$ cat src/rtl/sap1_pkg.sv
// Shared types and default timing constants for the SAP-1 front-end clock control.
package sap1_pkg;

    typedef enum logic [1:0] {
        S_CLEAR = 2'd0,
        S_RUN   = 2'd1,
        S_HALT  = 2'd2
    } sap_ctrl_state_t;

    localparam int unsigned SAP_DEBOUNCE_CYCLES = 50000;
    localparam int unsigned SAP_AUTO_DIV        = 5000;

endpackage

$ cat src/rtl/sap1_debounce.sv
// Two-flop synchroniser followed by a stable-count debouncer for one panel input.
module sap1_debounce #(
    parameter int unsigned CYCLES  = 4,
    parameter logic        RST_VAL = 1'b0
) (
    input  logic clk_i,
    input  logic rst_ni,
    input  logic raw_i,
    output logic level_o,
    output logic level_d_o
);

    localparam int unsigned CW = (CYCLES > 1) ? $clog2(CYCLES) : 1;

    logic          s1_q, s2_q;
    logic          lvl_q, lvl_d;
    logic [CW-1:0] cnt_q, cnt_d;

    always_ff @(posedge clk_i or negedge rst_ni) begin
        if (!rst_ni) begin
            s1_q  <= RST_VAL;
            s2_q  <= RST_VAL;
            lvl_q <= RST_VAL;
            cnt_q <= '0;
        end else begin
            s1_q  <= raw_i;
            s2_q  <= s1_q;
            lvl_q <= lvl_d;
            cnt_q <= cnt_d;
        end
    end

    // The CYCLES-th consecutive differing sample flips the level.
    always_comb begin
        lvl_d = lvl_q;
        cnt_d = '0;
        if (s2_q != lvl_q) begin
            if (cnt_q == CW'(CYCLES - 1)) begin
                lvl_d = s2_q;
            end else begin
                cnt_d = cnt_q + 1'b1;
            end
        end
    end

    assign level_o   = lvl_q;
    assign level_d_o = lvl_d;

endmodule

$ cat src/rtl/sap1_clock_ctrl.sv
// SAP-1 front end: debounced panel inputs, run/clear/halt FSM and step enable.
module sap1_clock_ctrl
    import sap1_pkg::*;
#(
    parameter int unsigned DEBOUNCE_CYCLES = SAP_DEBOUNCE_CYCLES,
    parameter int unsigned AUTO_DIV        = SAP_AUTO_DIV
) (
    input  logic sap_base_clock,
    input  logic sap_reset_n,
    input  logic sap_CleanStart_pb,
    input  logic sap_ManualAuto_sw,
    input  logic sap_SingleStep_pb,
    input  logic core_hlt,
    output logic cpu_clk_en,
    output logic cpu_clr,
    output logic cpu_running,
    output logic mode_auto
);

    localparam int unsigned DW = $clog2(AUTO_DIV);

    logic clr_lvl_q, clr_lvl_d;
    logic mode_lvl_q, mode_lvl_d;
    logic step_lvl_q, step_lvl_d;
    logic unused_lvl;

    sap1_debounce #(.CYCLES(DEBOUNCE_CYCLES), .RST_VAL(1'b0)) u_db_clr (
        .clk_i     (sap_base_clock),
        .rst_ni    (sap_reset_n),
        .raw_i     (sap_CleanStart_pb),
        .level_o   (clr_lvl_q),
        .level_d_o (clr_lvl_d)
    );

    sap1_debounce #(.CYCLES(DEBOUNCE_CYCLES), .RST_VAL(1'b0)) u_db_mode (
        .clk_i     (sap_base_clock),
        .rst_ni    (sap_reset_n),
        .raw_i     (sap_ManualAuto_sw),
        .level_o   (mode_lvl_q),
        .level_d_o (mode_lvl_d)
    );

    sap1_debounce #(.CYCLES(DEBOUNCE_CYCLES), .RST_VAL(1'b0)) u_db_step (
        .clk_i     (sap_base_clock),
        .rst_ni    (sap_reset_n),
        .raw_i     (sap_SingleStep_pb),
        .level_o   (step_lvl_q),
        .level_d_o (step_lvl_d)
    );

    assign unused_lvl = clr_lvl_q ^ step_lvl_d;

    sap_ctrl_state_t state_q, state_d;
    logic [DW-1:0]   div_q, div_d;
    logic            step_prev_q;
    logic            en_q, en_d;
    logic            clr_q, run_q;
    logic            run_now, mode_tgl, div_wrap, step_rise;

    always_ff @(posedge sap_base_clock or negedge sap_reset_n) begin
        if (!sap_reset_n) begin
            state_q     <= S_CLEAR;
            div_q       <= '0;
            step_prev_q <= 1'b0;
            en_q        <= 1'b0;
            clr_q       <= 1'b1;
            run_q       <= 1'b0;
        end else begin
            state_q     <= state_d;
            div_q       <= div_d;
            step_prev_q <= step_lvl_q;
            en_q        <= en_d;
            clr_q       <= (state_d == S_CLEAR);
            run_q       <= (state_d == S_RUN);
        end
    end

    // FSM follows the debounced clear/start level as it updates this edge.
    always_comb begin
        state_d = state_q;
        unique case (state_q)
            S_CLEAR: if (clr_lvl_d) state_d = S_RUN;
            S_RUN: begin
                if (!clr_lvl_d)    state_d = S_CLEAR;
                else if (core_hlt) state_d = S_HALT;
            end
            S_HALT:  if (!clr_lvl_d) state_d = S_CLEAR;
            default: state_d = S_CLEAR;
        endcase
    end

    assign run_now   = (state_q == S_RUN) && (state_d == S_RUN);
    assign mode_tgl  = mode_lvl_d ^ mode_lvl_q;
    assign div_wrap  = (div_q == DW'(AUTO_DIV - 1));
    assign step_rise = step_lvl_q & ~step_prev_q;

    always_comb begin
        div_d = '0;
        en_d  = 1'b0;
        if (run_now && !mode_tgl) begin
            if (mode_lvl_q) begin
                div_d = div_wrap ? '0 : div_q + 1'b1;
                en_d  = div_wrap;
            end else begin
                en_d  = step_rise;
            end
        end
    end

    assign cpu_clk_en  = en_q;
    assign cpu_clr     = clr_q;
    assign cpu_running = run_q;
    assign mode_auto   = mode_lvl_q;

endmodule

$ cat config.mk
export PLATFORM = ihp-sg13g2
export DESIGN_NAME = sap1_clock_ctrl
export DESIGN_NICKNAME = d
export VERILOG_FILES = /design/src/rtl/sap1_pkg.sv /design/src/rtl/sap1_debounce.sv /design/src/rtl/sap1_clock_ctrl.sv
export SDC_FILE = /design/constraint.sdc
export NUM_CORES = 1
export LEC_CHECK = 0
export BUFFER_PORTS_ARGS = -buffer_cell sg13g2_buf_2
export CAP_MARGIN = 20
export CORE_MARGIN = 20
export CORE_UTILIZATION = 50
export DETAILED_ROUTE_END_ITERATION = 8
export PLACE_DENSITY = 0.78
export REMOVE_ABC_BUFFERS = 1
export SYNTH_ARGS = -nofsm -noshare
export SYNTH_HDL_FRONTEND = slang
export SYNTH_SLANG_ARGS = --single-unit
$ cat constraint.sdc
create_clock -name sap_base_clock -period 1.42 [get_ports sap_base_clock]
set_input_delay 0.071 -clock sap_base_clock [delete_from_list [all_inputs] [get_ports sap_base_clock]]
set_output_delay 0.071 -clock sap_base_clock [all_outputs]
set_load 0.05 [all_outputs]
==> flow_summary.rst, run 1 <==
.. list-table::
   :header-rows: 1

   * - Metric
     - Value
   * - Worst hold slack after final layout
     - 0.194 ns
   * - Cell at the root of the clock tree
     - buf_4
   * - Vias after detailed routing
     - roughly 2300
   * - Number of detailed-routing iterations run before antenna repair
     - 4
   * - Largest net degree at the start of global routing
     - 17
   * - PortBufs
     - 9
   * - Min-delay worst type
     - reg2reg
   * - P&R area growth vs syn
     - 11.2%
   * - Number of antenna violations at the first check in global routing
     - 0
   * - Maximum root-to-sink buffer count
     - 2
   * - Die outline height
     - between 150 and 200 um
   * - Antenna Cells
     - 0
   * - Number of standard cells after synthesis
     - 335
   * - Total of warnings raised by yosys
     - 1
   * - Endpoint of the lowest-slack register-to-register path
     - u_db_clr.cnt_q[15]
   * - Max-fanout violation count
     - 1
   * - Netlist area before placement
     - ~6300 um^2
   * - Setup crit start
     - u_db_clr.cnt_q[0]
   * - Smallest setup slack after layout
     - about 0.099 ns
   * - Metal4 wire len
     - 186 um
   * - Initial detailed-routing violation count
     - 128
   * - Setup crit end kind
     - register
   * - Initial core utilization
     - 0.532
   * - Number of global-route vias before repair
     - 2360
   * - Lkg Pwr
     - 342 nW
   * - Worst Path Arrival
     - 1.53 ns
   * - Area occupied by multi-input gates
     - 2490 um^2
   * - Top-level port count
     - 10
   * - RePlAce Congestion
     - 0.493
   * - Final setup violation count
     - 0
   * - Fill cells
     - around 590
   * - Core area
     - 11800 um^2
   * - Critical path endpoint
     - u_db_clr.cnt_q[15]
   * - Slew margin rel.
     - 0.875
   * - Share of the clock period used by the worst path
     - 0.930
   * - Deepest level of the CTS H-tree
     - 4
   * - Hold violation count in the final report
     - 0
   * - Number of library cell types mapped by synthesis
     - 29
   * - Total number of placement rows
     - 28
   * - Mean instance size in the synthesized netlist
     - 18.8 um^2
   * - Detailed placer's ending HPWL
     - 5850 um
   * - Maximum Capacitance Violations
     - 0
   * - DRC viols
     - 0
   * - Congestion Overflow GR
     - 0
   * - Fraction of layout instances using a drive strength above 1
     - 0.0907
   * - Slack of the worst reg-to-reg path
     - 0.1 ns
   * - TritonCTS buffer count
     - 17
   * - Net total in the final layout
     - 389
   * - Peak Freq
     - 757 MHz
   * - Mean routed wirelength per cell
     - 20.9 um
   * - Clock tree from TritonCTS
     - built
   * - CP max FO
     - 6
   * - Clock-pin slew of the registers on the worst-case setup and hold paths
     - 0.03 ns
   * - Clock insertion delay at the later pin of the skew report
     - 0.33 ns
   * - Area enclosed by the die boundary
     - 23200 um^2
   * - Global-route usage over all layers
     - 0.0508
   * - Slew Viols, Final
     - 0
   * - Wire length reported by the detailed router
     - 8070 um
   * - Reg2Reg Depth
     - 5
   * - Area of all sequential standard cells
     - around 3700 um^2
   * - Unrepaired setup endpoints after global routing
     - true
   * - Status
     - finished with violations
   * - Detail Route Metal3 WL
     - 3500 um
   * - Crit path required time
     - roughly 1.6 ns
   * - Length of routed wiring on Metal2
     - 4390 um
   * - Setup slack after placement
     - around 0.023 ns
   * - Time the worst path needs with I/O delays and setup
     - 1.32 ns
   * - Num Clock Sinks
     - 75
   * - Slew of the pin with the lowest slew margin
     - 0.314 ns
   * - Commonest non-fill, non-tap cells in the layout
     - dfrbpq_1 (75), nor2_1 (59), xnor2_1 (31)
   * - Worst-case vdd ir drop
     - roughly 7.3 mV
   * - Die Wd
     - 152 um
   * - First-pass GRT wire length
     - 13600 um
   * - Via density per instance
     - a little over 6
   * - Total power density per cell area
     - 627 nW/um^2
   * - Violations in the final reports
     - fanout limit
   * - Critical Path Source Type
     - register
   * - Num tapcells
     - 0
   * - Share of the yosys chip area belonging to registers
     - 0.584
   * - Antenna-violating nets left
     - 0
   * - Most common library cell in the layout ignoring fill and taps
     - dfrbpq_1
   * - Critical path class
     - reg2reg
   * - Startpoint of the worst-slack reg-to-reg timing path
     - u_db_clr.cnt_q[0]
   * - Clock tree skew after final layout
     - 0.00393 ns
   * - Register bit total from synthesis
     - 75
-- worst min-delay path by stage --
stage	end	cells past startpoint	slack [ns]	startpoint
floorplan	u_db_clr.s1_q	0	0.10	sap_CleanStart_pb
global placement	u_db_step.s1_q	1	0.16	sap_SingleStep_pb
detailed placement	u_db_step.s1_q	1	0.16	sap_SingleStep_pb
CTS	u_db_step.s1_q	2	0.19	sap_SingleStep_pb
global route	u_db_step.s1_q	2	0.17	sap_SingleStep_pb
finish	u_db_step.s2_q	0	0.19	u_db_step.s1_q
-- routing by layer --
layer / global-route usage / part of all wire
Metal2: 0.130 / 0.54
Metal3: 0.0790 / 0.43
Metal4: 0 / 0.023
Metal5: 0 / 0
-- critical path, stage by stage (launching register included) --
cell and delay, ns:
dfrbpq_1 0.24, nand4_1 0.27, nor4_1 0.34, nand3_1 0.16, xor2_1 0.12, nor2_1 0.06
-- synthesized netlist by cell type --
cell type | number | area (um^2)
a221oi_1 | 3 | 43.5
nor3_1 | 7 | 63.5
nor2_1 | 59 | 428
nand2_2 | 1 | 10.9
or3_1 | 1 | 12.7
nand3b_1 | 1 | 12.7
nand2_1 | 24 | 174
nand2b_1 | 2 | 18.1
inv_1 | 13 | 70.8
buf_1 | 6 | 43.5
xor2_1 | 29 | 421
a21oi_1 | 5 | 45.4
nand3_1 | 20 | 181
or2_1 | 5 | 45.4
nor3_2 | 1 | 16.3
and3_1 | 5 | 63.5
and4_1 | 1 | 14.5
buf_2 | 2 | 18.1
or4_1 | 1 | 14.5
mux2_1 | 1 | 18.1
xnor2_1 | 31 | 450
a21o_1 | 3 | 38.1
nor2b_1 | 3 | 27.2
and2_1 | 13 | 118
nor4_2 | 2 | 43.5
nand4_1 | 14 | 152
dfrbpq_1 | 75 | 3670
nor4_1 | 5 | 54.4
o21ai_1 | 2 | 18.1
-- power breakdown --
group          total (mW)  switching (mW)  internal (mW)
Sequential           2.90          0.0177           2.88
Clock                1.41           0.547          0.859
Combinational      0.0815          0.0501         0.0314
Total                4.39           0.614           3.77
-- flip-flops by register name, summed over array words and instances (netlist names) --
name / count
cpu_clk_en: 1
u_db_clr.cnt_q: 16
u_db_step.s1_q: 1
state_q: 2
u_db_step.level_o: 1
u_db_mode.cnt_q: 16
u_db_mode.level_o: 1
u_db_mode.s2_q: 1
cpu_clr: 1
div_q: 13
u_db_clr.level_o: 1
u_db_clr.s2_q: 1
u_db_clr.s1_q: 1
u_db_step.cnt_q: 16
step_prev_q: 1
u_db_mode.s1_q: 1
u_db_step.s2_q: 1
-- cells by family (layout without fill, tap and decap cells) --
logic type / after synthesis / in the layout / synth area share
mux: 1 / 1 / 0.00288
simple gates: 165 / 165 / 0.231
buf+inv: 21 / 72 / 0.0210
compound gates: 13 / 13 / 0.0231
xor+xnor: 60 / 60 / 0.138
flops: 75 / 75 / 0.584
-- metrics by stage --
step                       util  setup TNS [ns]  power [mW]  area [um^2]  instances
final                     0.591               0        4.39         7000        386
after global routing      0.591         -0.0143        4.51         7000        386
after CTS                 0.589               0        4.42         6970        384
after detailed placement  0.547               0        3.00         6470        357
after global placement    0.547               0        3.00         6470        357
after floorplan               -               0        2.95         6230        327
-- cell type report --
type / count / share of cell area
clock buffer: 17 / 0.0560
inverter: 13 / 0.0101
timing repair buffer: 37 / 0.0500
clock inverter: 5 / 0.00389
multi-input combinational: 239 / 0.355
sequential: 75 / 0.525
-- what timing repair did --
action | CTS | global route
endpoints found under the setup margin | 0 | 14
hold buffers | 5 | 0
endpoints found under the hold margin | 8 | 0
resized for setup | 0 | 0
setup buffers | 0 | 2
Power figures use the tool's default switching activity.
==> inputs of run 2 (changes only) <==
Settings changed: ABC_AREA set to 1.
==> flow_summary.rst, run 2 <==
.. list-table::
   :header-rows: 1

   * - Metric
     - Value
   * - Total power density per cell area
     - 620 nW/um^2 (-1.1%)
   * - Share of the clock period used by the worst path
     - 0.984 (+0.0542)
   * - Largest net degree at the start of global routing
     - 17 (unchanged)
   * - Total Neg Setup Slack
     - 0 ns (unchanged)
   * - Area occupied by multi-input gates
     - 2030 um^2 (-18%)
   * - Netlist area before placement
     - 5990 um^2 (-4.8%)
   * - Unrepaired setup endpoints after global routing
     - true
   * - Clock tree from TritonCTS
     - built
   * - Antenna Cells
     - 0 (unchanged)
   * - Fraction of power consumed by the clock network
     - 0.319 (-0.002)
   * - Clock-pin slew of the registers on the worst-case setup and hold paths
     - 0.03 ns (about the same)
   * - Smallest setup slack after layout
     - 0.0223 ns (-0.0770 ns)
   * - Register bit total from synthesis
     - 75 (unchanged)
   * - Worst hold slack after final layout
     - 0.193 ns (-0.00120 ns)
   * - Maximum root-to-sink buffer count
     - 2 (unchanged)
   * - Worst Path Arrival
     - 1.61 ns (+0.08 ns)
   * - Net switching power figure
     - 0.594 mW (-3.4%)
   * - Clock tree skew after final layout
     - 0.00308 ns (-0.000855 ns)
   * - Die Wd
     - 149 um (-1.8%)
   * - Number of antenna violations at the first check in global routing
     - 0 (unchanged)
   * - Global-route usage over all layers
     - 0.0550 (+0.00418)
   * - Top_reg_cell synth
     - dfrbpq_1
   * - Num Clock Sinks
     - 75 (unchanged)
   * - Initial core utilization
     - 0.519 (-0.0122)
   * - Lkg Pwr
     - 313 nW (-8.5%)
   * - Congestion Overflow GR
     - 0 (unchanged)
   * - Critical path class
     - reg2reg
   * - Commonest cells in the netlist
     - dfrbpq_1 (75), nor2_1 (73), inv_1 (58)
   * - Deepest level of the CTS H-tree
     - 4 (unchanged)
   * - Clock insertion delay at the later pin of the skew report
     - 0.33 ns (about the same)
   * - Violations in the final reports
     - fanout limit
   * - Max-fanout violation count
     - 1 (unchanged)
   * - Final setup violation count
     - 0 (unchanged)
   * - Min-delay worst type
     - reg2reg
   * - Die outline height
     - 149 um (-1.8%)
   * - Worst-case vdd ir drop
     - 5.09 mV (-30%)
   * - Placed inst area
     - 6290 um^2 (-2.8%)
   * - Cell with the most instances after synthesis
     - dfrbpq_1
   * - Area enclosed by the die boundary
     - 22300 um^2 (-3.6%)
   * - Number of detailed-routing iterations run before antenna repair
     - 4 (unchanged)
   * - Cell area after layout
     - 7030 um^2 (+0.49%)
   * - Number of standard cells after synthesis
     - 356 (+6.3%)
   * - Vias after detailed routing
     - 2500 (+6.6%)
   * - DRC viols
     - 0 (unchanged)
   * - Slew of the pin with the lowest slew margin
     - 0.252 ns (-0.0618 ns)
   * - Num tapcells
     - 0 (unchanged)
   * - Switching Fraction
     - 0.136 (-0.00395)
   * - Time the worst path needs with I/O delays and setup
     - 1.40 ns (+0.0770 ns)
   * - Mean instance size in the synthesized netlist
     - 16.8 um^2 (-10%)
   * - Status
     - finished with violations
   * - Number of library cell types mapped by synthesis
     - 24 (-17%)
   * - Slack of the worst reg-to-reg path
     - 0.02 ns (-0.08 ns)
   * - Total of warnings raised by yosys
     - 1 (unchanged)
   * - Slew Viols, Final
     - 0 (unchanged)
   * - Area share of the largest cell type after synthesis
     - 0.613 (+0.0295)
   * - TritonCTS buffer count
     - 17 (unchanged)
   * - Wire length reported by the detailed router
     - 8600 um (+6.5%)
   * - Detailed placer's ending HPWL
     - 6110 um (+4.5%)
   * - Cell at the root of the clock tree
     - buf_4
   * - Area of all sequential standard cells
     - 3690 um^2 (+0.30%)
   * - CP max FO
     - 3 (-3)
   * - Share of the yosys chip area belonging to registers
     - 0.613 (+0.0295)
   * - Leading registers by flop count
     - u_db_clr.cnt_q x16, u_db_mode.cnt_q x16, u_db_step.cnt_q x16
   * - Seq pwr share
     - 0.662 (about the same)
   * - Top cells by area in the synthesized netlist
     - dfrbpq_1 (61%), nor2_1 (8.8%), nor3_1 (8.5%)
   * - Commonest non-fill, non-tap cells in the layout
     - nor2_1 (69), dfrbpq_1 (69), inv_1 (61)
   * - Fraction of layout instances using a drive strength above 1
     - 0.152 (+0.0618)
   * - Hold violation count in the final report
     - 0 (unchanged)
   * - First-pass GRT wire length
     - 13700 um (+0.10%)
   * - Slew margin rel.
     - 0.899 (+0.0247)
   * - Cell type with the highest aggregate area in the netlist
     - dfrbpq_1
   * - Maximum Capacitance Violations
     - 0 (unchanged)
   * - Via density per instance
     - 5.61 (-7.7%)
   * - Crit path required time
     - 1.63 ns (about the same)
   * - Top-level port count
     - 10 (unchanged)
   * - Core utilization of the finished layout
     - 0.610 (+0.0186)
   * - Part of the power in combinational logic
     - 0.019 (about the same)
   * - Net total in the final layout
     - 449 (+15%)
   * - Number of global-route vias before repair
     - 2448 (+3.7%)
   * - Setup slack after placement
     - -0.0466 ns (-0.0697 ns)
   * - Initial detailed-routing violation count
     - 172 (+34%)
   * - RePlAce Congestion
     - 0.469 (-4.8%)
   * - PortBufs
     - 9 (unchanged)
   * - Internal power
     - 3.77 mW (-0.12%)
   * - Fill cells
     - 606 (+3.6%)
   * - Peak Freq
     - 715 MHz (-5.5%)
   * - Setup crit end kind
     - register
   * - Total number of placement rows
     - 28 (unchanged)
   * - P&R area growth vs syn
     - 17.4%
   * - Critical Path Source Type
     - register
   * - Mean routed wirelength per cell
     - 19.3 um (-7.8%)
   * - Core area
     - 11500 um^2 (-2.6%)
   * - Antenna-violating nets left
     - 0 (unchanged)
[run 2: changes by cell type in the layout (fill, tap and decap cells not counted), sizes merged, moves of 10 or more]
| cell | change |
|---|---|
| and2 | -12 |
| buf | +33 |
| inv | +46 |
| nand3 | -10 |
| nor2 | +15 |
| nor3 | +54 |
| xnor2 | -30 |
| xor2 | -25 |
[run 2: what timing repair did]
item                       4_1_cts  5_1_grt
gates resized for setup          1       19
gates cloned                     0        0
hold buffers                     5        0
pin swaps                        1       14
setup buffers                    3       21
hold endpoints to repair         7        0
setup endpoints to repair        1       21
[run 2: area by class of cell]
| type | count | area share |
|---|---|---|
| inverter | 59 | 0.0464 |
| clock inverter | 5 | 0.00387 |
| multi-input combinational | 220 | 0.288 |
| sequential | 75 | 0.524 |
| clock buffer | 17 | 0.0557 |
| timing repair buffer | 70 | 0.0818 |
[run 2: path summary, 6_finish.rpt]
path	startpoint	end	cells after the start
hold reg to reg	u_db_clr.s1_q	u_db_clr.s2_q	0
setup / recovery	u_db_mode.cnt_q[2]	u_db_mode.cnt_q[15]	12
max in group asynchronous	sap_reset_n	div_q[3]	4
hold / removal	u_db_clr.s1_q	u_db_clr.s2_q	0
setup reg to reg	u_db_mode.cnt_q[2]	u_db_mode.cnt_q[15]	12
min in group asynchronous	sap_reset_n	u_db_mode.s1_q	2
[run 2: worst max-delay path, stage by stage (launching register included)]
cell and delay [ns]:
dfrbpq_1 0.19, nand3_1 0.13, nor2b_2 0.09, nand2_2 0.06, nor2b_2 0.08, nand2_2 0.08, nor3_2 0.12, nand3_1 0.15
nor2b_2 0.10, nand2_2 0.09, nor2_2 0.09, nor2_2 0.05, nor3_2 0.05
[run 2: cell families (layout without fill, tap and decap cells)]
family / Yosys count / in the layout / synth area share
and+or+nand+nor: 203 / 203 / 0.298
xor gates and xnor gates: 5 / 5 / 0.0121
buffers and inverters: 61 / 151 / 0.0563
muxes: 1 / 1 / 0.00303
AOI/OAI and AO/OA: 11 / 11 / 0.0167
DFF: 75 / 75 / 0.613
[run 2: per-layer routing]
| metal | wire length [um] | vias up | global-route usage |
|---|---|---|---|
| Metal3 | 3310 | 43 | 0.0799 |
| Metal2 | 5020 | 1076 | 0.146 |
| Metal5 | 0 | - | 0 |
| Metal4 | 264 | 0 | 0.00273 |
| Metal1 | - | 1381 | - |
[run 2: through the flow]
stage | instances | power, mW
4_1_cts | 425 | 4.38
5_1_grt | 446 | 4.49
2_1_floorplan | 354 | 2.94
3_3_place_gp | 395 | 2.98
3_5_place_dp | 395 | 2.99
6_report | 446 | 4.36
[run 2: power groups by stage]
stage	Sequential, mW	Clock, mW	Combinational, mW
after detailed placement	2.91	0	0.0712
final	2.89	1.39	0.0817
after global placement	2.91	0	0.0690
after global routing	2.89	1.52	0.0921
after floorplan	2.91	0	0.0232
after CTS	2.89	1.42	0.0799
==> inputs of run 3 (changes only) <==
==> constraint.sdc (replaced) <==
create_clock -name sap_base_clock -period 1.42 [get_ports sap_base_clock]
set_input_delay 0.284 -clock sap_base_clock [delete_from_list [all_inputs] [get_ports sap_base_clock]]
set_output_delay 0.284 -clock sap_base_clock [all_outputs]
set_load 0.05 [all_outputs]
==> flow_summary.rst, run 3 (synthesis gave the netlist of run 2 again) <==
.. list-table::
   :header-rows: 1

   * - Metric
     - Value
   * - Status
     - finished with violations
   * - Violations in the final reports
     - fanout limit
   * - Time the worst path needs with I/O delays and setup
     - 1.40 ns (+0.00290 ns)
   * - Setup slack after placement
     - -0.0270 ns (+0.0196 ns)
   * - Mean routed wirelength per cell
     - 20.0 um (+3.7%)
   * - Total number of placement rows
     - 28 (unchanged)
   * - Peak Freq
     - 714 MHz (-0.21%)
   * - Number of buffers inserted for hold repair after clock tree synthesis
     - 0 (-5)
   * - Antenna Cells
     - 0 (unchanged)
   * - Vias after detailed routing
     - 2592 (+3.7%)
   * - CP max FO
     - 4 (+1)
   * - Slew margin rel.
     - 0.898 (-0.000939)
   * - PortBufs
     - 9 (unchanged)
   * - Setup crit end kind
     - register
   * - Maximum Capacitance Violations
     - 0 (unchanged)
   * - TritonCTS buffer count
     - 17 (unchanged)
   * - Detailed placer's ending HPWL
     - 6140 um (+0.47%)
   * - Worst-case vdd ir drop
     - 4.84 mV (-5.0%)
   * - RePlAce Congestion
     - 0.468 (-0.26%)
   * - Worst Path Arrival
     - 1.61 ns (about the same)
   * - Clock insertion delay at the later pin of the skew report
     - 0.33 ns (about the same)
   * - DRC viols
     - 0 (unchanged)
   * - Hold violation count in the final report
     - 0 (unchanged)
   * - Core utilization of the finished layout
     - 0.613 (+0.00346)
   * - Critical path class
     - reg2reg
   * - Area enclosed by the die boundary
     - 22300 um^2 (unchanged)
   * - Commonest non-fill, non-tap cells in the layout
     - nor2_1 (71), buf_1 (67), dfrbpq_1 (65)
   * - Die Wd
     - 149 um (unchanged)
   * - Initial detailed-routing violation count
     - 156 (-9.3%)
   * - Placed Instances
     - 396 (+0.25%)
   * - Share of the clock period used by the worst path
     - 0.986 (+0.00204)
   * - Via density per instance
     - 5.68 (+1.4%)
   * - Congestion Overflow GR
     - 0 (unchanged)
   * - Number of cells in the finished layout apart from fillers
     - 456 (+2.2%)
   * - Maximum root-to-sink buffer count
     - 2 (unchanged)
   * - Largest net degree at the start of global routing
     - 17 (unchanged)
   * - First-pass GRT wire length
     - 14200 um (+3.7%)
   * - Cell count of the worst hold path
     - 1 (+1)
   * - Number of global-route vias before repair
     - 2462 (+0.57%)
   * - Placed inst area
     - 6300 um^2 (+0.14%)
   * - Total power density per cell area
     - 617 nW/um^2 (-0.54%)
   * - Slew of the pin with the lowest slew margin
     - 0.255 ns (+0.00236 ns)
   * - P&R area growth vs syn
     - 18.1%
   * - Leading registers by flop count
     - u_db_clr.cnt_q x16, u_db_mode.cnt_q x16, u_db_step.cnt_q x16
   * - Clock-pin slew of the registers on the worst-case setup and hold paths
     - 0.03 ns (about the same)
   * - Slew Viols, Final
     - 0 (unchanged)
   * - Initial core utilization
     - 0.519 (unchanged)
   * - Reg2Reg Depth
     - 10 (-2)
   * - Worst hold slack after final layout
     - 0.0375 ns (-0.155 ns)
   * - Core area
     - 11500 um^2 (unchanged)
   * - Most common library cell in the layout ignoring fill and taps
     - nor2_1
   * - Net total in the final layout
     - 459 (+2.2%)
   * - Clock tree skew after final layout
     - 0.00315 ns (+0.0000674 ns)
   * - Global-route usage over all layers
     - 0.0569 (+0.00191)
   * - Die outline height
     - 149 um (unchanged)
   * - Unrepaired setup endpoints after global routing
     - true
   * - Number of detailed-routing iterations run before antenna repair
     - 4 (unchanged)
   * - Top-level port count
     - 10 (unchanged)
   * - Wire length reported by the detailed router
     - 9110 um (+6.0%)
   * - Deepest level of the CTS H-tree
     - 4 (unchanged)
   * - Antenna-violating nets left
     - 0 (unchanged)
   * - Max-fanout violation count
     - 1 (unchanged)
   * - Cell area after layout
     - 7070 um^2 (+0.57%)
   * - Min-delay worst type
     - in2reg
   * - Number of antenna violations at the first check in global routing
     - 0 (unchanged)
   * - Lkg Pwr
     - 316 nW (+1.0%)
   * - Critical Path Source Type
     - register
   * - Crit path required time
     - 1.63 ns (about the same)
   * - Num tapcells
     - 0 (unchanged)
   * - Fraction of layout instances using a drive strength above 1
     - 0.162 (+0.00981)
   * - Smallest setup slack after layout
     - 0.0194 ns (-0.00290 ns)
   * - Final setup violation count
     - 0 (unchanged)
   * - Cell at the root of the clock tree
     - buf_4
   * - Num Clock Sinks
     - 75 (unchanged)
   * - Clock tree from TritonCTS
     - built
run 3: cell count changes in the layout (fill, tap and decap cells not counted), moves of 2 or more:
cell,before,now
buf_1,53,67
dlygate4sd3_1,5,0
dfrbpq_1,69,65
dfrbpq_2,6,10
nor2_1,69,71
nor2_2,5,3
run 3: report_power, final:
| group | switching [mW] | internal [mW] |
|---|---|---|
| Clock | 0.535 | 0.859 |
| Sequential | 0.00977 | 2.88 |
| Combinational | 0.0535 | 0.0233 |
run 3: repair_timing:
action / 4_1_cts / 5_1_grt
pin swaps: 1 / 17
setup buffers: 9 / 30
endpoints found under the setup margin: 1 / 16
resized for setup: 1 / 24
run 3: stage by stage:
step,total power [mW],setup TNS [ns]
detailed placement,2.99,-0.0270
finish,4.36,0
global route,4.49,-0.494
floorplan,2.94,0
global placement,2.98,0
CTS,4.39,0
run 3: layout make-up:
class | instances | area, um^2
clock buffers | 17 | 392
repair buffers | 80 | 604
clock inverters | 5 | 27.2
flip-flops and latches | 75 | 3690
fillers | 580 | 4460
inverters | 59 | 328
multi-input cells | 220 | 2030
run 3: routing by layer:
metal / GRT usage / up-vias / routed length, um
Metal3: 0.0847 / 46 / 3480
Metal2: 0.151 / 1133 / 5400
Metal1: - / 1413 / -
Metal5: 0 / - / 0
Metal4: 0 / 0 / 231
run 3: critical path: stages (launching register included):
cell	delay, ns
dfrbpq_2	0.20
nand3_1	0.14
nor2b_2	0.08
nand4_1	0.16
nor3_2	0.13
nand4_1	0.11
buf_2	0.12
buf_1	0.08
nor4_2	0.13
nor2_1	0.06
nor2_1	0.06
run 3: final timing paths:
kind / slack [ns] / end / startpoint
setup / recovery: 0.02 / u_db_clr.cnt_q[15] / u_db_clr.cnt_q[0]
setup reg to reg: 0.02 / u_db_clr.cnt_q[15] / u_db_clr.cnt_q[0]
max in group asynchronous: 0.83 / u_db_mode.cnt_q[14] / sap_reset_n
min in group asynchronous: 0.26 / step_prev_q / sap_reset_n
hold / removal: 0.04 / u_db_mode.s1_q / sap_ManualAuto_sw
hold reg to reg: 0.19 / u_db_step.s2_q / u_db_step.s1_q
